**config.mk**
```make
export PLATFORM = ihp-sg13g2
export DESIGN_NAME = fetch_stage
export DESIGN_NICKNAME = d
export VERILOG_FILES = /design/src/rtl/fetch_stage.sv
export SDC_FILE = /design/constraint.sdc
export NUM_CORES = 1
export LEC_CHECK = 0
export BUFFER_PORTS_ARGS = -buffer_cell sg13g2_buf_2
export CAP_MARGIN = 20
export CORE_AREA = 17 17 107 110
export DETAILED_ROUTE_END_ITERATION = 8
export DIE_AREA = 0 0 124 127
export PLACE_DENSITY = 0.84
export SLEW_MARGIN = 20
export SYNTH_ARGS = -nofsm -noshare
export SYNTH_HDL_FRONTEND = slang
export SYNTH_SLANG_ARGS = --single-unit
export TNS_END_PERCENT = 1
```
**constraint.sdc**
```tcl
create_clock -name clk -period 2.3 [get_ports clk]
set_input_delay 0.345 -clock clk [delete_from_list [all_inputs] [get_ports clk]]
set_output_delay 0.345 -clock clk [all_outputs]
set_load 0.05 [all_outputs]
```
**src/rtl/fetch_stage.sv**
```systemverilog
// Instruction-fetch stage: owns the PC, drives a multi-cycle instruction memory
// through a req/done handshake and presents fetched instructions to IF/ID.
module fetch_stage #(
   parameter logic [15:0] RESET_PC  = 16'h0000,
   parameter logic [15:0] NOP_INSTR = 16'h0800
) (
   input  logic        clk,
   input  logic        rst,
   input  logic        stall,
   input  logic        redirect,
   input  logic [15:0] redirect_pc,
   output logic        imem_req,
   output logic [15:0] imem_addr,
   input  logic [15:0] imem_rdata,
   input  logic        imem_done,
   output logic [15:0] instruction_out,
   output logic [15:0] PC_NO_PLUS_TWO_OUT,
   output logic [15:0] PC_next_out,
   output logic        if_valid,
   output logic        halt_fetched
);

   typedef enum logic [1:0] {
      ST_REQ,
      ST_WAIT,
      ST_PRESENT,
      ST_HALTED
   } state_t;

   state_t      state_q, state_d;
   logic [15:0] pc_q, pc_d;
   logic [15:0] ibuf_q, ibuf_d;
   logic        kill_q, kill_d;
   logic [15:0] pc_plus2;
   logic        is_halt;

   assign pc_plus2 = pc_q + 16'd2;
   assign is_halt  = (ibuf_q[15:11] == 5'b00000);

   assign PC_NO_PLUS_TWO_OUT = pc_q;
   assign PC_next_out        = pc_plus2;

   always_comb begin
      state_d         = state_q;
      pc_d            = pc_q;
      ibuf_d          = ibuf_q;
      kill_d          = kill_q;
      imem_req        = 1'b0;
      imem_addr       = pc_q;
      if_valid        = 1'b0;
      instruction_out = NOP_INSTR;
      halt_fetched    = 1'b0;

      unique case (state_q)
         ST_REQ: begin
            imem_req = 1'b1;
            state_d  = ST_WAIT;
            // The request already went out; its response must be dropped.
            if (redirect) begin
               pc_d   = redirect_pc;
               kill_d = 1'b1;
            end
         end
         ST_WAIT: begin
            if (imem_done) begin
               if (kill_q || redirect) begin
                  kill_d  = 1'b0;
                  state_d = ST_REQ;
                  if (redirect) pc_d = redirect_pc;
               end else begin
                  ibuf_d  = imem_rdata;
                  state_d = ST_PRESENT;
               end
            end else if (redirect) begin
               pc_d   = redirect_pc;
               kill_d = 1'b1;
            end
         end
         ST_PRESENT: begin
            if_valid        = 1'b1;
            instruction_out = ibuf_q;
            if (redirect) begin
               pc_d    = redirect_pc;
               state_d = ST_REQ;
            end else if (!stall) begin
               if (is_halt) begin
                  state_d = ST_HALTED;
               end else begin
                  // Consume and issue the sequential fetch in the same cycle.
                  pc_d      = pc_plus2;
                  imem_req  = 1'b1;
                  imem_addr = pc_plus2;
                  state_d   = ST_WAIT;
               end
            end
         end
         ST_HALTED: begin
            halt_fetched = 1'b1;
            if (redirect) begin
               pc_d    = redirect_pc;
               state_d = ST_REQ;
            end
         end
         default: state_d = ST_REQ;
      endcase

      if (rst) begin
         imem_req        = 1'b0;
         if_valid        = 1'b0;
         instruction_out = NOP_INSTR;
         halt_fetched    = 1'b0;
      end
   end

   always_ff @(posedge clk) begin
      if (rst) begin
         state_q <= ST_REQ;
         pc_q    <= RESET_PC;
         ibuf_q  <= NOP_INSTR;
         kill_q  <= 1'b0;
      end else begin
         state_q <= state_d;
         pc_q    <= pc_d;
         ibuf_q  <= ibuf_d;
         kill_q  <= kill_d;
      end
   end

endmodule
```
# Word-level counts from Yosys, hierarchy flattened
# Cells that the tools add are included.
# Widths: inputs -> output; s select.
# totals
reg_bits	35
inputBits	37
output_inout_bits	67
wordCells	52
# op_classes
n_addsub	1
eq_ne	7
mux	31
bitwise	1
reduce_logical	8
# op_table
operator	count
$mux 16	10
$pmux 16 s3	1
$add 16x2->16 const B	1
$mux 2	6
$mux 1	11
$pmux 2 s4	1
$ne 3x3->1 const B	2
$reduce_and 3->1	2
$logic_not 5->1	1
$eq 2x2->1 const B	2
$ne 2x2->1 const B	2
$pmux 1 s2	2
$eq 2x1->1 const B	1
$logic_not 2->1	1
$reduce_and 2->1	1
$reduce_bool 2->1	1
$reduce_or 2->1	1
$logic_or 1x1->1	1
$not 1->1	1

# Depth between registers and ports, before layout
# Gate-level depths: netlist (run 1).
# logic_depth
ltp_word	6
ltp_mapped	7
depth_no_buf	5

# Least setup slack after synthesis (run 1)
# OpenSTA, ideal clock, no wires.
# synth_path
kind	register to output
startpoint	register pc_q[3], in the netlist PC_NO_PLUS_TWO_OUT[3]
endpoint	output imem_addr[13]
t_arrival_ps	1401
t_required_ps	1955
path_slack_ps	554
stages_incl_launch_ff	7
n_path_buf	1
path_cell_list	dfrbpq_1 -> and4_1 -> buf_8 -> and4_1 -> nand2_1 -> nand2b_1 -> xnor2_1
# synth_between
elab_chain_cells	5
# synth_lines
element	line	rtl
from (decl)	31	logic [15:0] pc_q, pc_d;
from (signal assigned)	123	pc_q <= pc_d;
$add 16x2->16	37	assign pc_plus2 = pc_q + 16'd2;
$mux 16	86	if (is_halt) begin
$mux 16	85	end else if (!stall) begin
$mux 16	82	if (redirect) begin
$mux 16	54	unique case (state_q)
to (decl)	13	output logic [15:0] imem_addr,
# No other way between the ends.

# Worst setup path after layout (run 1)
# layout_path
startpoint	register pc_q[1], in the netlist PC_NO_PLUS_TWO_OUT[1]
endpoint	output imem_addr[15]
# Same word-level chain as after synthesis.

==> out/summary.txt, run 1 <==
Status: finished, final reports clean
Via Count: 2277
Rel. slew slack: 0.866
Area Overhead vs Synth: 31.5%
Gr usage total: 0.0896
Clock buffer depth: 2
Core box area: 8100 um^2
Postcts setup bufs: 0
Ys flop type: dfrbpq_1
Share of the synthesized area in the top cell type: 0.412
Design Power: 1.43 mW
Die ar.: 15700 um^2
Worst ir drop on vdd: 0.00668 V
Layout cell share with drive strength beyond 1: 0.263
# resized after CTS: 0
Net Sw Power: 0.345 mW
Max_cap viols: 0
CTS tree: done
Fin crit period: 2010 ps
Final Core Density: 0.675
Register-to-Register Path Depth: 6
Synth top area cells: dfrbpq_1, xnor2_1, nand2_1, a21oi_1, o21ai_1
Global route total overflow: 0
Fin area: 5470 um^2
Antenna-violating nets left: 0
Worst-Skew Late Latency: 220 ps
Rows: 24
Max-fanout violation count: 0
Vias in the first global route: 2443
Worst hold path type: flop to flop
Syn Inst Count: 284
Routability congestion estimate from global placement: 0.551
Antenna Diode Count: 0
Fin Setup TNS: 0 ps
Slew at the pin closest to its max-slew limit: 336 ps
CTS Buf Count: 9
Top cells by count, synth: nand2_1, dfrbpq_1, a21oi_1
Final cell count without fillers: 437
Die height: 127 um
HPWL Detailed: 8160 um
Finish-stage setup viols: 0
Startpoint types: flop
Largest net degree at the start of global routing: 9
Worst setup path class: flop to output port
PwrDens: 261 nW/um^2
Most frequent cell after synthesis: nand2_1
Yosys reg bits: 35
Sequential area share after synthesis: 0.412
Worst hold start: kill_q
Logic gate share of total power: 0.176
Fmax: 497 MHz
RR Endpoint: PC_NO_PLUS_TWO_OUT[13]
Cts-stage hold buffer count: 0
DP Area: 5310 um^2
WL per Instance: 22.8 um
Clk sink count: 35
Horiz. Die Dim: 124 um
Final Max Tran Viols: 0
Detailed Route Iter0 Violations: 130
P_int: 1.08 mW
Endpoint, Worst Hold: kill_q
Clk Tree Root Cell: buf_4
DRC violations left: 0
Crit end category: output port
CP max FO: 8
Clk_skew: 5.56 ps
Num tapcells: 0
Dpl cells: 423
Crit Reg-Reg Startpoint: PC_NO_PLUS_TWO_OUT[1]
Syn avg cell area: 14.6 um^2
Worst Hold Depth: 2
Global-route wire length before repair: 15700 um
Critical Path RT: 1960 ps
Layout Nets: 471
Switching share of power: 0.242
I/O pin cnt: 104
H-tree depth: 3
Reg clk slew, reported paths: 40 ps
Initial antenna violation count: 0
Area of the mapped netlist: 4160 um^2
CP Data Arrival Time: 1670 ps
Clk pwr share: 0.209
Initial Util: 0.514
Vias per inst: 5.21
I/O Buffers: 103
Final wirelength: 9990 um
Hold Vio Cnt, Final: 0
Synth cell types: 29
Seq pwr share: 0.616
Yosys warns: 1
Leading area contributor after synthesis: dfrbpq_1
DRT Pass-1 Iters: 4
Flop2flop setup slack: 810 ps
Final period util: 0.875
Leak: 187 nW
RSZ-0062 raised after global routing: no
[power by group through the flow]
| stage | registers, mW | logic (mW) | clock network, mW |
|---|---|---|---|
| 2_1_floorplan | 0.909 | 0.143 | 0 |
| 3_3_place_gp | 0.886 | 0.247 | 0 |
| 3_5_place_dp | 0.888 | 0.250 | 0 |
| 4_1_cts | 0.878 | 0.251 | 0.305 |
| 5_1_grt | 0.882 | 0.269 | 0.328 |
| 6_report | 0.879 | 0.251 | 0.298 |
[routing by layer]
metal   wire [um]  vias up  global-route usage  share of wire
Metal3       4510       22               0.138           0.45
Metal4        110        2             0.00125          0.011
Metal5         21        -                   0         0.0021
Metal1          -     1241                   -              -
Metal2       5340     1012               0.233           0.54
[state kept, by name, summed over array words and instances, names as in the netlist]
signal              flops
PC_NO_PLUS_TWO_OUT     16
ibuf_q                 16
kill_q                  1
state_q                 2
[worst max-delay path by stage]
stage / from / slack, ps / depth (start not counted) / endpoint
2_1_floorplan: PC_NO_PLUS_TWO_OUT[3] / 550 / 6 / imem_addr[13]
3_3_place_gp: PC_NO_PLUS_TWO_OUT[3] / 630 / 6 / imem_addr[15]
3_5_place_dp: PC_NO_PLUS_TWO_OUT[1] / 560 / 6 / imem_addr[15]
4_1_cts: PC_NO_PLUS_TWO_OUT[1] / 300 / 6 / imem_addr[15]
5_1_grt: PC_NO_PLUS_TWO_OUT[1] / 180 / 6 / imem_addr[15]
6_report: PC_NO_PLUS_TWO_OUT[1] / 290 / 6 / imem_addr[15]
[per-stage QoR]
step / setup WS, ps / hold slack, ps
after global routing: 180 / 268
final: 287 / 284
after floorplan: 554 / 260
after global placement: 635 / 276
after CTS: 301 / 278
after detailed placement: 557 / 275
[final cells by class]
cell class / instances / area [um^2]
fillers: 443 / 2630
multi-input cells: 218 / 2200
flip-flops and latches: 35 / 1710
repair buffers: 125 / 1090
tie cells: 35 / 254
clock buffers: 9 / 131
inverters: 10 / 54.4
clock inverters: 5 / 27.2
[layout by cell type, fill, tap and decap left out]
cell      instances
nand3b_1          1
nor4_1            4
nand3_1           4
nor3_2            2
xnor2_1          32
a21oi_1          33
dfrbpq_1         35
nor2b_1           1
buf_2           103
or2_1             2
xor2_1            9
nor4_2            1
nor2_1           17
buf_4             9
and2_1           15
and4_1            3
or4_1             2
nand2b_1          6
inv_1            15
or3_1             1
and3_1            5
o21ai_1          17
nand2_1          45
a221oi_1          2
buf_1            22
nand4_1           4
a22oi_1           1
tiehi            35
nor3_1           11
[kinds of logic after synthesis]
group                  count (synthesis)  share of synthesized area
AND/OR/NAND/NOR                      124                      0.266
AO/OA/AOI/OAI                         53                      0.119
XOR/XNOR                              41                      0.143
flip-flops                            35                      0.412
buffers and inverters                 30                     0.0584
other                                  1                    0.00174
[critical path, stage by stage (launching register included)]
cell and delay [ps]:
dfrbpq_1 290, and4_1 220, buf_1 170, nand4_1 330
nor2_1 140, xor2_1 140, buf_2 160
(Power assumes the default switching activity.)
==> run 2, diff against run 1 <==
Settings changed: GPL_TIMING_DRIVEN set to 0.
==> run 2 against run 1 <==
- maximum frequency down 6.2%
- wire length up 4.5%
- flip-flop and latch count unchanged
- setup slack worse by 130 ps
- largest power group unchanged
- cell area up 2.8%
- largest cell class unchanged
- highest routed layer unchanged
- clock skew about the same
- critical path depth up 4
- sequential power about the same
==> out/summary.txt, run 2 (synthesized netlist as in run 1, its figures left out) <==
Horiz. Die Dim: 124 um
Fmax: 466 MHz
PnR worst setup slack: 154 ps
Initial antenna violation count: 0
Max-fanout violation count: 0
Clk sink count: 35
Final wirelength: 10400 um
Detailed Route Iter0 Violations: 135
Number of fill cells: 444
# resized after CTS: 0
Layout Nets: 486
Fin Setup TNS: 0 ps
Critical Path RT: 1960 ps
Flop2flop setup slack: 690 ps
Slew at the pin closest to its max-slew limit: 303 ps
Rows: 24
Rel. slew slack: 0.879
Area Overhead vs Synth: 35.2%
H-tree depth: 3
Max_cap viols: 0
Initial Util: 0.514
Via Count: 2386
Crit Reg-Reg Startpoint: ibuf_q[12]
WL per Instance: 23.1 um
Worst hold path type: input pin to flop
Crit end category: output port
PwrDens: 257 nW/um^2
Die ar.: 15700 um^2
Worst-Skew Late Latency: 230 ps
Postcts setup bufs: 0
Final period util: 0.933
Vias per inst: 5.28
Setup crit start: ibuf_q[12]
Hold Vio Cnt, Final: 0
Final Max Tran Viols: 0
Worst ir drop on vdd: 0.00289 V
Most frequent cells in the layout: buf_2, nand2_1, dfrbpq_1, tiehi, a21oi_1
Antenna Diode Count: 0
CTS Buf Count: 9
Fin crit period: 2150 ps
CP max FO: 8
Cts-stage hold buffer count: 0
Routability congestion estimate from global placement: 0.544
RSZ-0062 raised after global routing: no
Largest net degree at the start of global routing: 9
Register-to-Register Path Depth: 9
DR WL Metal3: 4740 um
Clk_skew: 5.98 ps
Crit-path max cell delay: 220 ps
Die height: 127 um
CP Data Arrival Time: 1800 ps
Clock buffer depth: 2
Global route total overflow: 0
Startpoint types: flop
DRC violations left: 0
Dpl cells: 438
Design Power: 1.44 mW
RR Endpoint: PC_NO_PLUS_TWO_OUT[9]
Pre-CTS setup slack: 365 ps
Finish-stage setup viols: 0
Global-route wire length before repair: 16100 um
Vias in the first global route: 2385
Gr usage total: 0.0938
Reg clk slew, reported paths: 40 ps
Layout cell share with drive strength beyond 1: 0.272
Final cell count without fillers: 452
Antenna-violating nets left: 0
Critical path endpoint: imem_addr[3]
Max stage delay cell, worst path: buf_1
Leak: 179 nW
Cells along the critical path: or4_1 > o21ai_1 > buf_2 > buf_1 > or3_1 > buf_2 > buf_1 > nor2_1 > xor2_1 > buf_2
Top cell by count, worst path: buf_2
Wl on Metal2: 5490 um
Status: finished, final reports clean
Clk Tree Root Cell: buf_4
HPWL Detailed: 8490 um
Core box area: 8100 um^2
Most common cell after layout, fill and taps aside: buf_2
CTS tree: done
I/O Buffers: 103
Num tapcells: 0
DRT Pass-1 Iters: 4
Worst setup path class: flop to output port
I/O pin cnt: 104
Metal4 wire length: 196 um
-- run 2: cell types whose count changed in the layout (fill, tap and decap cells not counted) --
| cell | before | now |
|---|---|---|
| buf_1 | 22 | 29 |
| buf_2 | 103 | 109 |
| buf_8 | 0 | 2 |
-- run 2: layout make-up --
type	count	area [um^2]	share of cell area
inverter	10	54.4	0.00968
clock inverter	5	27.2	0.00484
clock buffer	9	131	0.0232
sequential	35	1710	0.305
multi-input combinational	218	2200	0.390
buffer	20	189	0.0336
tie	35	254	0.0452
timing repair buffer	120	1060	0.188
-- run 2: how the worst min path moves through the flow --
| stage | from | endpoint | slack, ps | cells past startpoint |
|---|---|---|---|---|
| global route | imem_rdata[5] | ibuf_q[5] | 260 | 3 |
| detailed placement | kill_q | kill_q | 280 | 2 |
| CTS | imem_rdata[5] | ibuf_q[5] | 280 | 3 |
| floorplan | kill_q | kill_q | 260 | 2 |
| global placement | kill_q | kill_q | 270 | 2 |
| finish | imem_rdata[5] | ibuf_q[5] | 280 | 3 |
-- run 2: worst max-delay path, delay by kind of cell, from the launching register on --
family,cells,cell delay (ps)
simple gates,3,450
flops,1,200
xor+xnor,1,110
compound gates,1,90
buf+inv,5,730
-- run 2: where the power goes --
group	switching (mW)	internal [mW]
sequential	0.0235	0.853
combinational	0.176	0.0855
clock	0.155	0.150
total	0.355	1.09
-- run 2: layer usage --
layer   up-vias  track usage  part of all wire
Metal5        -            0           0.00086
Metal4        2            0             0.019
Metal2     1077        0.242              0.53
Metal3       37        0.147              0.45
Metal1     1270            -                 -
-- run 2: through the flow --
step / cell area, um^2 / util / hold slack (ps)
floorplan: 4410 / - / 260
global placement: 5340 / 0.659 / 271
detailed placement: 5460 / 0.675 / 276
CTS: 5620 / 0.694 / 276
global route: 5620 / 0.694 / 264
finish: 5620 / 0.694 / 284
